--- config.mk ---
export PLATFORM = asap7
export DESIGN_NAME = display_scanout_flat
export DESIGN_NICKNAME = d
export VERILOG_FILES = /design/src/rtl/display_scanout_pkg.sv /design/src/rtl/display_scanout_if.sv /design/src/rtl/display_scanout_scan_timing.sv /design/src/rtl/display_scanout.sv /design/src/flat_wrapper.sv
export SDC_FILE = /design/constraint.sdc
export NUM_CORES = 1
export LEC_CHECK = 0
export BUFFER_PORTS_ARGS = -buffer_cell BUFx2_ASAP7_75t_R
export CORE_MARGIN = 0.75
export CORE_UTILIZATION = 39
export CORNER = BC
export DETAILED_ROUTE_END_ITERATION = 10
export PLACE_DENSITY = 0.65
export SLEW_MARGIN = 20
export SYNTH_ARGS = -nofsm -noshare
export SYNTH_HDL_FRONTEND = slang
export SYNTH_SLANG_ARGS = --single-unit
--- constraint.sdc ---
# times in ps, capacitances in fF
create_clock -name clk -period 335 [get_ports clk]
set_clock_uncertainty 15 [all_clocks]
set_input_delay 16.75 -clock clk [delete_from_list [all_inputs] [get_ports clk]]
set_output_delay 16.75 -clock clk [all_outputs]
set_load 10 [all_outputs]
--- src/rtl/display_scanout_pkg.sv ---
// Shared types and helpers for the framebuffer scanout block: pixel word
// layout and raster timing arithmetic.
package display_pkg;

  localparam int FB_ADDR_W          = 24;
  localparam int FB_DATA_W          = 16;
  localparam int FB_PIXEL_RESET_BIT = 15;

  localparam int RGB_R_LSB = 10;
  localparam int RGB_G_LSB = 5;
  localparam int RGB_B_LSB = 0;
  localparam int RGB_CH_W  = 5;

  typedef struct packed {
    logic [RGB_CH_W-1:0] r;
    logic [RGB_CH_W-1:0] g;
    logic [RGB_CH_W-1:0] b;
  } rgb555_t;

  function automatic int h_total(int active, int fp, int sync, int bp);
    return active + fp + sync + bp;
  endfunction

  function automatic int v_total(int active, int fp, int sync, int bp);
    return active + fp + sync + bp;
  endfunction

  // Bit 15 of a framebuffer word carries no colour and is dropped here.
  function automatic rgb555_t to_rgb555(logic [FB_DATA_W-1:0] word);
    return rgb555_t'(15'(word));
  endfunction

endpackage

--- src/rtl/display_scanout_if.sv ---
// Synchronous framebuffer read port: address/strobe out, data back one
// cycle after the strobe.
interface display_scanout_if;
  import display_pkg::*;

  logic [FB_ADDR_W-1:0] fb_addr;
  logic                 fb_re;
  logic [FB_DATA_W-1:0] fb_data;

  modport master (output fb_addr, output fb_re, input fb_data);
  modport slave  (input fb_addr, input fb_re, output fb_data);

endinterface

--- src/rtl/display_scanout_scan_timing.sv ---
// Raster counters and IDLE/SCAN sequencing; produces the stage-0 flags
// that the scanout pipeline delays into video timing.
//
//   state   | meaning
//   --------+--------------------------------------------------------
//   IDLE    | counters held at (0,0), no reads, syncs inactive
//   SCAN    | counters free-running; leaves only at last cycle of frame
module scan_timing
  import display_pkg::*;
#(
  parameter int H_ACTIVE = 160,
  parameter int H_FP     = 8,
  parameter int H_SYNC   = 16,
  parameter int H_BP     = 16,
  parameter int V_ACTIVE = 120,
  parameter int V_FP     = 2,
  parameter int V_SYNC   = 2,
  parameter int V_BP     = 6
) (
  input  logic clk,
  input  logic r,
  input  logic en,
  output logic scan_o,
  output logic active0_o,
  output logic hs0_o,
  output logic vs0_o,
  output logic first0_o,
  output logic frame_last_o
);

  localparam int H_TOTAL = h_total(H_ACTIVE, H_FP, H_SYNC, H_BP);
  localparam int V_TOTAL = v_total(V_ACTIVE, V_FP, V_SYNC, V_BP);
  localparam int HW = (H_TOTAL > 1) ? $clog2(H_TOTAL) : 1;
  localparam int VW = (V_TOTAL > 1) ? $clog2(V_TOTAL) : 1;

  localparam logic [HW-1:0] H_LAST    = HW'(H_TOTAL - 1);
  localparam logic [VW-1:0] V_LAST    = VW'(V_TOTAL - 1);
  localparam logic [HW-1:0] H_ACT_C   = HW'(H_ACTIVE);
  localparam logic [VW-1:0] V_ACT_C   = VW'(V_ACTIVE);
  localparam logic [HW-1:0] HS_FIRST  = HW'(H_ACTIVE + H_FP);
  localparam logic [HW-1:0] HS_LAST   = HW'(H_ACTIVE + H_FP + H_SYNC - 1);
  localparam logic [VW-1:0] VS_FIRST  = VW'(V_ACTIVE + V_FP);
  localparam logic [VW-1:0] VS_LAST   = VW'(V_ACTIVE + V_FP + V_SYNC - 1);

  localparam logic [0:0] ST_IDLE = 1'b0;
  localparam logic [0:0] ST_SCAN = 1'b1;

  logic [0:0]    state_q, state_d;
  logic [HW-1:0] h_cnt_q, h_cnt_d;
  logic [VW-1:0] v_cnt_q, v_cnt_d;

  always_comb begin
    state_d = state_q;
    h_cnt_d = h_cnt_q;
    v_cnt_d = v_cnt_q;
    case (state_q)
      ST_IDLE: begin
        h_cnt_d = '0;
        v_cnt_d = '0;
        if (en) state_d = ST_SCAN;
      end
      default: begin
        if (h_cnt_q == H_LAST) begin
          h_cnt_d = '0;
          if (v_cnt_q == V_LAST) begin
            v_cnt_d = '0;
            // en is only honoured here so a frame is never cut short.
            if (!en) state_d = ST_IDLE;
          end else begin
            v_cnt_d = v_cnt_q + VW'(1);
          end
        end else begin
          h_cnt_d = h_cnt_q + HW'(1);
        end
      end
    endcase
  end

  always_ff @(posedge clk or negedge r) begin
    if (!r) begin
      state_q <= ST_IDLE;
      h_cnt_q <= '0;
      v_cnt_q <= '0;
    end else begin
      state_q <= state_d;
      h_cnt_q <= h_cnt_d;
      v_cnt_q <= v_cnt_d;
    end
  end

  assign scan_o       = (state_q == ST_SCAN);
  assign active0_o    = scan_o && (h_cnt_q < H_ACT_C) && (v_cnt_q < V_ACT_C);
  assign hs0_o        = scan_o && (h_cnt_q >= HS_FIRST) && (h_cnt_q <= HS_LAST);
  assign vs0_o        = scan_o && (v_cnt_q >= VS_FIRST) && (v_cnt_q <= VS_LAST);
  assign first0_o     = scan_o && (h_cnt_q == '0) && (v_cnt_q == '0);
  assign frame_last_o = scan_o && (h_cnt_q == H_LAST) && (v_cnt_q == V_LAST);

endmodule

--- src/rtl/display_scanout.sv ---
// Framebuffer scanout: sequential address generation, synchronous read,
// and a two-stage pipeline that aligns RGB555 with sync/de timing.
module display_scanout
  import display_pkg::*;
#(
  parameter int                   H_ACTIVE = 160,
  parameter int                   H_FP     = 8,
  parameter int                   H_SYNC   = 16,
  parameter int                   H_BP     = 16,
  parameter int                   V_ACTIVE = 120,
  parameter int                   V_FP     = 2,
  parameter int                   V_SYNC   = 2,
  parameter int                   V_BP     = 6,
  parameter logic [FB_ADDR_W-1:0] FB_BASE  = 24'h000000
) (
  input  logic                 clk,
  input  logic                 r,
  input  logic                 en,
  display_scanout_if.master    fb,
  output logic                 hsync,
  output logic                 vsync,
  output logic                 de,
  output logic [RGB_CH_W-1:0]  red,
  output logic [RGB_CH_W-1:0]  green,
  output logic [RGB_CH_W-1:0]  blue,
  output logic                 frame_start
);

  logic scan, active0, hs0, vs0, first0, frame_last;

  scan_timing #(
    .H_ACTIVE (H_ACTIVE),
    .H_FP     (H_FP),
    .H_SYNC   (H_SYNC),
    .H_BP     (H_BP),
    .V_ACTIVE (V_ACTIVE),
    .V_FP     (V_FP),
    .V_SYNC   (V_SYNC),
    .V_BP     (V_BP)
  ) u_timing (
    .clk          (clk),
    .r            (r),
    .en           (en),
    .scan_o       (scan),
    .active0_o    (active0),
    .hs0_o        (hs0),
    .vs0_o        (vs0),
    .first0_o     (first0),
    .frame_last_o (frame_last)
  );

  logic [FB_ADDR_W-1:0] addr_q, addr_d;

  // Reload at the frame's last cycle so every frame starts at FB_BASE.
  always_comb begin
    addr_d = addr_q;
    if (!scan || frame_last) addr_d = FB_BASE;
    else if (active0)        addr_d = addr_q + 24'd1;
  end

  always_ff @(posedge clk or negedge r) begin
    if (!r) addr_q <= FB_BASE;
    else    addr_q <= addr_d;
  end

  assign fb.fb_addr = addr_q;
  assign fb.fb_re   = active0;

  logic valid1_q, hs1_q, vs1_q, first1_q;

  always_ff @(posedge clk or negedge r) begin
    if (!r) begin
      valid1_q <= 1'b0;
      hs1_q    <= 1'b0;
      vs1_q    <= 1'b0;
      first1_q <= 1'b0;
    end else begin
      valid1_q <= active0;
      hs1_q    <= hs0;
      vs1_q    <= vs0;
      first1_q <= first0;
    end
  end

  rgb555_t rgb_q, rgb_d;
  logic    de_q, hsync_q, vsync_q, fs_q;

  assign rgb_d = valid1_q ? to_rgb555(fb.fb_data) : '0;

  always_ff @(posedge clk or negedge r) begin
    if (!r) begin
      rgb_q   <= '0;
      de_q    <= 1'b0;
      hsync_q <= 1'b1;
      vsync_q <= 1'b1;
      fs_q    <= 1'b0;
    end else begin
      rgb_q   <= rgb_d;
      de_q    <= valid1_q;
      hsync_q <= ~hs1_q;
      vsync_q <= ~vs1_q;
      fs_q    <= first1_q;
    end
  end

  assign red         = rgb_q.r;
  assign green       = rgb_q.g;
  assign blue        = rgb_q.b;
  assign de          = de_q;
  assign hsync       = hsync_q;
  assign vsync       = vsync_q;
  assign frame_start = fs_q;

endmodule

--- src/flat_wrapper.sv ---
// flat-port wrapper written by rule: the top's interface ports become plain ports
module display_scanout_flat import display_pkg::*;
#(
  parameter int                   H_ACTIVE = 160,
  parameter int                   H_FP     = 8,
  parameter int                   H_SYNC   = 16,
  parameter int                   H_BP     = 16,
  parameter int                   V_ACTIVE = 120,
  parameter int                   V_FP     = 2,
  parameter int                   V_SYNC   = 2,
  parameter int                   V_BP     = 6,
  parameter logic [FB_ADDR_W-1:0] FB_BASE  = 24'h000000
)
  (clk, r, en, hsync, vsync, de, red, green, blue, frame_start, fb_fb_addr, fb_fb_re, fb_fb_data);
  display_scanout_if fb_i ();
  input  logic clk;
  input  logic r;
  input  logic en;
  output logic hsync;
  output logic vsync;
  output logic de;
  output logic [RGB_CH_W-1:0] red;
  output logic [RGB_CH_W-1:0] green;
  output logic [RGB_CH_W-1:0] blue;
  output logic frame_start;
  output wire logic [$bits(fb_i.fb_addr)-1:0] fb_fb_addr;
  output wire logic [$bits(fb_i.fb_re)-1:0] fb_fb_re;
  input wire logic [$bits(fb_i.fb_data)-1:0] fb_fb_data;
  assign fb_fb_addr = fb_i.fb_addr;
  assign fb_fb_re = fb_i.fb_re;
  assign fb_i.fb_data = fb_fb_data;
  display_scanout #(.H_ACTIVE(H_ACTIVE), .H_FP(H_FP), .H_SYNC(H_SYNC), .H_BP(H_BP), .V_ACTIVE(V_ACTIVE), .V_FP(V_FP), .V_SYNC(V_SYNC), .V_BP(V_BP), .FB_BASE(FB_BASE)) u_core (.clk(clk), .r(r), .en(en), .fb(fb_i), .hsync(hsync), .vsync(vsync), .de(de), .red(red), .green(green), .blue(blue), .frame_start(frame_start));
endmodule
==> impl_metrics.toml, run 1 <==
[clock_network]
clk-insertion-delay-late_ps = 47
clkTransAtPathRegs_ps = 17
cts_buffers = 9
clockBufferDepth = 2
cts_tree = "built"
cts_root_buf = "BUFx4"
cts.sinks = 64
htreeDepth = 3
postCtsResizedCells = 0

[setup_path]
cp_max_fo = 13
critPathKind = "reg -> reg"
cp.arrival_ps = 297
crit_required_ps = 362
endpoint_kind = "flop"
r2r_setup_slack_ps = 65
r2r_cells = 5
rr_endpoint = "u_core.fb.fb_addr[23]"
reg2reg_from = "u_core.fb.fb_addr[0]"
startpoint_type = "flop"

[floorplan]
rows = 39
start_util_pct = 39.82
die_w_um = 12.22
die_y_um = 12.22
ios = 63
die_area_um2 = 149.4
coreArea_um2 = 112.6

[yosys]
synth_seq_cells = 64
synth_cells = 291
synth.avg_cell_area_um2 = 0.1541
ys_seq_area_share_pct = 54.11
yosysWarningCount = 1
synthesis.area_um2 = 44.83
synth_cell_types = 29

[placement]
dp.cells = 486
dp.final_hpwl_um = 547.8
port_buffers = 61
place_congestion = 0.5383

[final_layout]
syn_to_final_growth_pct = 32.88
diodes = 0
drive_gt1_share_pct = 42.92
final_nets = 494
fillers = 606
finalNonFillerCells = 558

[hold_path]
hp-class = "in -> reg"
holdPathStages = 5
hold_path_end = "u_core.green[2]"
hp-start = "fb_fb_data[7]"

[power_and_ir_drop]
powerDensity_mw_per_mm2 = 16340
vdd_drop_max_mv = 6.834
power.static_leakage_nw = 29.41

[detailed_routing]
wl_um = 835
initialDrtViolationCount = 65
drc = 0
wl_per_cell_um = 1.496
dr.pass1.iters = 3
vias = 3190
antenna_left = 0
via_per_inst = 5.717

[sta]
fmax_mhz = 3707
period_share_pct = 80.53
worst_pin_slew_ps = 133.5
setup_violations = 0
period_needed_ps = 269.8
slew_headroom_pct = 58.28
drv_slew = 0
hold_viol = 0
rsz0062_at_grt = "no"
tns_ps = 0

[grt]
grt_max_degree = 27
overflow = 0
grt_pass1_wl_mm = 1.350
grt_pass1_vias = 3006
grt_usage_pct = 7.036

[run_status]
outcome = "completed"

[job]
cap_violations = 0
[report_power, final]
group | switching (mW) | leakage, nW | internal (mW)
Combinational | 0.232 | 20.9 | 0.166
Clock | 0.117 | 1.42 | 0.108
Sequential | 0.0576 | 7.06 | 0.294
[flip-flops by register name, summed over array words and instances (netlist names)]
name	count
u_core.fb.fb_addr	24
u_core.u_timing.h_cnt_q	8
u_core.u_timing.v_cnt_q	8
u_core.blue	5
u_core.green	5
u_core.red	5
u_core.de	1
u_core.first1_q	1
u_core.frame_start	1
u_core.hs1_q	1
u_core.hsync	1
u_core.u_timing.scan_o	1
u_core.valid1_q	1
u_core.vs1_q	1
u_core.vsync	1
[repair_timing]
action / in CTS / in global routing
hold endpoints to repair: 41 / 4
setup endpoints to repair: 0 / 0
setup buffers: 0 / 0
hold buffers: 52 / 4
[critical path: stages (launching register included)]
cell and delay [ps]:
DFFASRHQNx1 54, OR4x1 36, OR5x1 57, OR3x2 50, OR5x1 36, AND3x2 14
[per-stage QoR]
step           utilization, %  power (mW)  setup WS, ps  hold slack, ps  area, µm²
2_1_floorplan               -      0.6705         89.65          -24.04      47.59
3_3_place_gp            47.69      0.7305         72.93           10.56      53.70
3_5_place_dp            47.69      0.7336         69.96           10.83      53.70
4_1_cts                 52.65      0.9752         67.26          0.2925      59.28
5_1_grt                 52.91       1.001         59.88        0.006557      59.57
6_report                52.91      0.9737         65.22           1.670      59.57
[cell families (layout without fill, tap and decap cells)]
family	count (synthesis)	after routing	synth area share, %
buffers and inverters	63	189	7.122
and+or+nand+nor	120	120	25.56
AOI/OAI and AO/OA	26	26	7.024
xor gates and xnor gates	17	17	6.081
DFF	64	64	54.11
other	1	64	0.09756
[cell usage in the layout (no fill, tap or decap), drive strengths merged, types with 7 or more instances in the layout]
cell and n:
AND2 33, OR5 8, XNOR2 11, AND4 7
INV 58, BUF 131, OR3 16, AND3 25
TIEHI 64, OR4 11, OAI21 13, DFFASRHQN 64
[per-layer routing]
| layer | track usage [%] | routed length, µm | vias to the layer above |
|---|---|---|---|
| M1 | - | - | 1252 |
| M2 | 14.84 | 313 | 1744 |
| M3 | 14.25 | 427 | 147 |
| M4 | 2.675 | 58 | 47 |
| M5 | 2.825 | 35 | 0 |
| M6 | 0 | 0 | 0 |
| M7 | 0 | 0 | - |
[worst max path at each step]
stage	startpoint	endpoint	slack (ps)	cells past startpoint
2_1_floorplan	u_core.fb.fb_addr[0]	u_core.fb.fb_addr[23]	90	7
3_3_place_gp	u_core.fb.fb_addr[0]	u_core.fb.fb_addr[16]	73	5
3_5_place_dp	u_core.fb.fb_addr[0]	u_core.fb.fb_addr[16]	70	5
4_1_cts	u_core.fb.fb_addr[0]	u_core.fb.fb_addr[16]	67	5
5_1_grt	u_core.fb.fb_addr[0]	u_core.fb.fb_addr[17]	60	5
6_report	u_core.fb.fb_addr[0]	u_core.fb.fb_addr[23]	65	5
[final cells by class]
type	count	area, µm²	share of cell area, %
Tap cell	78	2.274	3.818
Multi-Input combinational cell	163	17.34	29.10
Clock inverter	5	0.4666	0.7832
Clock buffer	11	1.327	2.227
Tie cell	64	2.799	4.699
Inverter	53	2.318	3.891
Sequential cell	64	24.26	40.72
Timing Repair Buffer	120	8.792	14.76
[Yosys cell counts]
master,n,share of area (%)
AND2x2,33,6.4
AND3x1,23,4.5
AND3x2,2,0.46
AND4x1,7,1.6
AND5x1,1,0.26
AO21x1,4,0.78
AO31x2,2,1.0
AOI21x1,4,1.0
BUFx2,8,1.3
BUFx6f,2,0.65
DFFASRHQNx1,64,54
INVx1,53,5.2
NAND2x1,5,0.98
NAND3x1,1,0.36
NOR2x1,5,0.98
NOR3x1,2,0.72
OA21x2,2,0.46
OA22x2,1,0.33
OAI21x1,13,3.4
OR2x2,6,1.2
OR3x1,12,2.3
OR3x2,1,0.23
OR3x4,3,0.88
OR4x1,8,1.8
OR4x2,3,0.78
OR5x1,8,2.1
TIEHIx1,1,0.098
XNOR2x2,11,3.9
XOR2x2,6,2.1
Note: power is estimated with default switching activity, not from simulation.
==> run 2: changes to the inputs <==
clock period = 270 ps   (was 335 ps; I/O delays follow)
==> run 2 against run 1 <==
  * Critical path depth down 2
  * Worst hold slack better by 2.9 ps
  * Global-route usage up 0.31 points
  * Sequential cell count unchanged
  * Design area up 3.3%
  * Count of clock-buffer cells in the layout up 2
  * Largest cell class unchanged
==> impl_metrics.toml, run 2 (synthesis gave the netlist of run 1 again) <==
[setup_path]
cp.arrival_ps = 229
crit_required_ps = 242
cp_max_fo = 11
r2r_cells = 6
endpoint_kind = "output port"
critPathKind = "reg -> out"
startpoint_type = "flop"

[floorplan]
coreArea_um2 = 112.6
die_y_um = 12.22
die_area_um2 = 149.4
rows = 39
ios = 63
die_w_um = 12.22
start_util_pct = 39.82

[grt]
grt_max_degree = 29
grt_usage_pct = 7.351
grt_pass1_vias = 3248
overflow = 0
grt_pass1_wl_mm = 1.429

[placement]
port_buffers = 61
dp.final_hpwl_um = 562.2
dp_slack_ps = 19.99
place_congestion = 0.5333

[sta]
rsz0062_at_grt = "no"
slew_headroom_pct = 65.73
tns_ps = 0
hold_viol = 0
fmax_mhz = 3878
setup_violations = 0
period_needed_ps = 257.8
worst_pin_slew_ps = 109.7
period_share_pct = 95.49
setup_ws_ps = 12.17
drv_slew = 0

[clock_network]
cts.sinks = 64
cts_buffers = 9
clkTransAtPathRegs_ps = 16
postCtsSetupRepairBufs = 0
clockBufferDepth = 2
postCtsResizedCells = 0
cts_tree = "built"
cts_root_buf = "BUFx4"
htreeDepth = 3
clk-insertion-delay-late_ps = 46
cts_hold_buf = 68

[detailed_routing]
dr.pass1.iters = 3
antenna_left = 0
via_per_inst = 5.709
wl_per_cell_um = 1.460
vias = 3317
drc = 0
wl_um = 848
initialDrtViolationCount = 60

[final_layout]
largest_reg_flops = 24
final_nets = 517
final_common_cell = "BUFx2"
drive_gt1_share_pct = 45.53
fillers = 564
diodes = 0
syn_to_final_growth_pct = 37.30
layout_common_cells = "BUFx2, DFFASRHQNx1, TIEHIx1"

[power_and_ir_drop]
vdd_drop_max_mv = 9.097
p_sw_share_pct = 40.16
power_frac_clock_pct = 23.5
power_frac_comb_pct = 42.8
switching_power_mw = 0.4997
powerDensity_mw_per_mm2 = 20210
p_int_mw = 0.7445
seq_power_share_pct = 33.7
power.static_leakage_nw = 31.38

[job]
cap_violations = 0

[hold_path]
hp-class = "in -> async"

[run_status]
outcome = "completed"
==> run 2: changes by cell type in the layout (fill, tap and decap cells not counted) <==
| cell | delta |
|---|---|
| INVx5 | -2 |
| BUFx3 | +9 |
| BUFx6f | +1 |
| BUFx2 | +14 |
| BUFx12 | +1 |
==> run 2: worst paths after layout <==
kind / start / end / slack, ps
worst min-delay path: r / u_core.fb.fb_addr[2] / 5
worst min register to register: u_core.hs1_q / u_core.hsync / 12
worst max-delay path: u_core.u_timing.v_cnt_q[4] / fb_fb_re / 12
worst max register to register: u_core.fb.fb_addr[3] / u_core.fb.fb_addr[15] / 17
max in group asynchronous: r / u_core.vsync / 173
min in group clk: fb_fb_data[7] / u_core.green[2] / 11
==> run 2: layer usage <==
layer,routed length [µm],up-vias,share of wire [%],track usage (%)
M7,0,-,0,0
M6,0,0,0,0
M5,29,0,3.4,2.659
M4,64,49,7.5,2.327
M3,449,161,53,15.77
M2,304,1809,36,15.15
M1,-,1298,-,-
==> run 2: area by class of cell <==
| class | instances | area (µm²) | area share [%] |
|---|---|---|---|
| Tie cell | 64 | 2.799 | 4.548 |
| Timing Repair Buffer | 143 | 10.67 | 17.34 |
| Multi-Input combinational cell | 163 | 17.34 | 28.16 |
| Tap cell | 78 | 2.274 | 3.695 |
| Sequential cell | 64 | 24.26 | 39.41 |
| Clock buffer | 13 | 1.633 | 2.653 |
| Inverter | 53 | 2.318 | 3.766 |
| Clock inverter | 3 | 0.2624 | 0.4263 |
==> run 2: critical path: stages, from the launching register on <==
cell         delay [ps]
DFFASRHQNx1          56
OR4x1                45
AND4x1               42
BUFx2                37
==> run 2: power by group through the flow <==
stage / Combinational, mW / Clock (mW) / Sequential (mW)
after detailed placement: 0.499 / 0 / 0.428
after global routing: 0.550 / 0.304 / 0.424
after global placement: 0.497 / 0 / 0.426
after CTS: 0.531 / 0.295 / 0.420
after floorplan: 0.410 / 0 / 0.422
final: 0.532 / 0.292 / 0.420
==> run 2: metrics by stage <==
stage	total power, mW	hold slack [ps]	cells	util, %	instance area, µm²
global route	1.278	6.139	581	54.68	61.56
floorplan	0.8319	-27.29	354	-	47.59
detailed placement	0.9263	11.49	496	48.52	54.63
finish	1.244	4.571	581	54.68	61.56
global placement	0.9228	10.66	496	48.52	54.63
CTS	1.246	0.2587	580	54.61	61.48
==> run 3: changes to the inputs <==
ABC_CLOCK_PERIOD_IN_PS = 270   (was unset)
CTS_BUF_LIST = BUFx4_ASAP7_75t_R   (was unset)
==> run 3 against run 2 <==
  * Combinational power is essentially flat
  * Via count shrank 0.18%
  * Critical path depth is the same
  * First-iteration DRC count shrank 5.0%
  * Highest routed layer unchanged
  * Register-to-register slack is essentially flat
  * Critical endpoint unchanged
  * Clock power shrank 20%
  * Power shrank 4.8%
  * Largest power group unchanged
  * Sequential share of layout area grew 0.28 points
  * Largest cell class unchanged
  * Setup slack lost 0.80 ps
==> impl_metrics.toml, run 3 (synthesis gave the netlist of run 1 again) <==
[floorplan]
rows = 39
die_area_um2 = 149.4
die_y_um = 12.22
die_w_um = 12.22
coreArea_um2 = 112.6
start_util_pct = 39.82
ios = 63

[hold_path]
hp-class = "in -> async"

[clock_network]
cts.sinks = 64
cts_buffers = 9
cts_root_buf = "BUFx4"
clockBufferDepth = 2
cts_hold_buf = 69
postCtsResizedCells = 0
htreeDepth = 3
cts_tree = "built"
postCtsSetupRepairBufs = 0
clkTransAtPathRegs_ps = 16
clk-insertion-delay-late_ps = 46

[sta]
period_needed_ps = 258.6
tns_ps = 0
worst_pin_slew_ps = 110.3
period_share_pct = 95.79
hold_viol = 0
fmax_mhz = 3867
slew_headroom_pct = 65.52
rsz0062_at_grt = "no"
setup_ws_ps = 11.37
setup_violations = 0
drv_slew = 0

[final_layout]
drive_gt1_share_pct = 45.53
diodes = 0
seq_area_um2 = 24.26
final_nets = 517
largest_reg_flops = 24
syn_to_final_growth_pct = 36.32
fillers = 566
final_common_cell = "BUFx2"
final_util_pct = 54.29
multi_input_area_um2 = 17.34
layout_common_cells = "BUFx2, DFFASRHQNx1, TIEHIx1"

[setup_path]
reg2reg_from = "u_core.fb.fb_addr[3]"
rr_endpoint = "u_core.fb.fb_addr[15]"
startpoint_type = "flop"
r2r_cells = 6
critPathCapture = "fb_fb_re"
endpoint_kind = "output port"
cp_max_fo = 11
r2r_setup_slack_ps = 17
critPathKind = "reg -> out"
cp.arrival_ps = 230
cp-startpoint = "u_core.u_timing.v_cnt_q[4]"
crit_required_ps = 242

[placement]
port_buffers = 61
place_congestion = 0.5333
dp.final_hpwl_um = 562.2
dp_slack_ps = 19.99

[detailed_routing]
wl_per_cell_um = 1.451
antenna_left = 0
drc = 0
wl_um = 843
dr.pass1.iters = 3
via_per_inst = 5.699
initialDrtViolationCount = 57
vias = 3311

[grt]
overflow = 0
grt_pass1_wl_mm = 1.427
grt_max_degree = 29
grt_usage_pct = 7.351
grt_pass1_vias = 3244

[power_and_ir_drop]
power.total_mw = 1.185
vdd_drop_max_mv = 8.646
powerDensity_mw_per_mm2 = 19390
power.static_leakage_nw = 30.91

[run_status]
outcome = "completed"

[job]
cap_violations = 0
run 3: worst min path at each step:
stage / startpoint / to / slack [ps] / cells past startpoint
floorplan: r / u_core.hsync / -27 / 0
global placement: u_core.hs1_q / u_core.hsync / 11 / 0
detailed placement: u_core.vs1_q / u_core.vsync / 11 / 0
CTS: r / u_core.fb.fb_addr[2] / 5 / 5
global route: r / u_core.fb.fb_addr[4] / 6 / 5
finish: r / u_core.fb.fb_addr[4] / 4 / 5
run 3: critical path: stages (launching register included):
cell	delay, ps
DFFASRHQNx1	56
OR4x1	45
AND4x1	42
BUFx2	37
run 3: metal layers:
layer / vias up / track usage, % / routed length (µm)
M5: 0 / 2.687 / 29
M6: 0 / 0 / 0
M2: 1803 / 15.12 / 299
M1: 1298 / - / -
M3: 162 / 15.73 / 452
M4: 48 / 2.380 / 62
M7: - / 0 / 0
run 3: layout make-up:
class,instances,area share (%)
clock inverters,6,0.7156
repair buffers,143,17.46
clock buffers,10,1.670
flip-flops and latches,64,39.69
inverters,53,3.793
multi-input cells,163,28.36
well taps,78,3.721
tie cells,64,4.580
run 3: through the flow:
| step | cell area, µm² | std cells | hold slack (ps) |
|---|---|---|---|
| floorplan | 47.59 | 354 | -27.29 |
| global placement | 54.63 | 496 | 10.66 |
| detailed placement | 54.63 | 496 | 11.49 |
| CTS | 61.12 | 581 | 5.457 |
| global route | 61.12 | 581 | 5.839 |
| finish | 61.12 | 581 | 3.905 |
run 3: power by group:
| part | total [mW] | internal, mW | switching (mW) |
|---|---|---|---|
| sequential | 0.420 | 0.365 | 0.0547 |
| clock | 0.233 | 0.0983 | 0.135 |
| combinational | 0.532 | 0.222 | 0.309 |
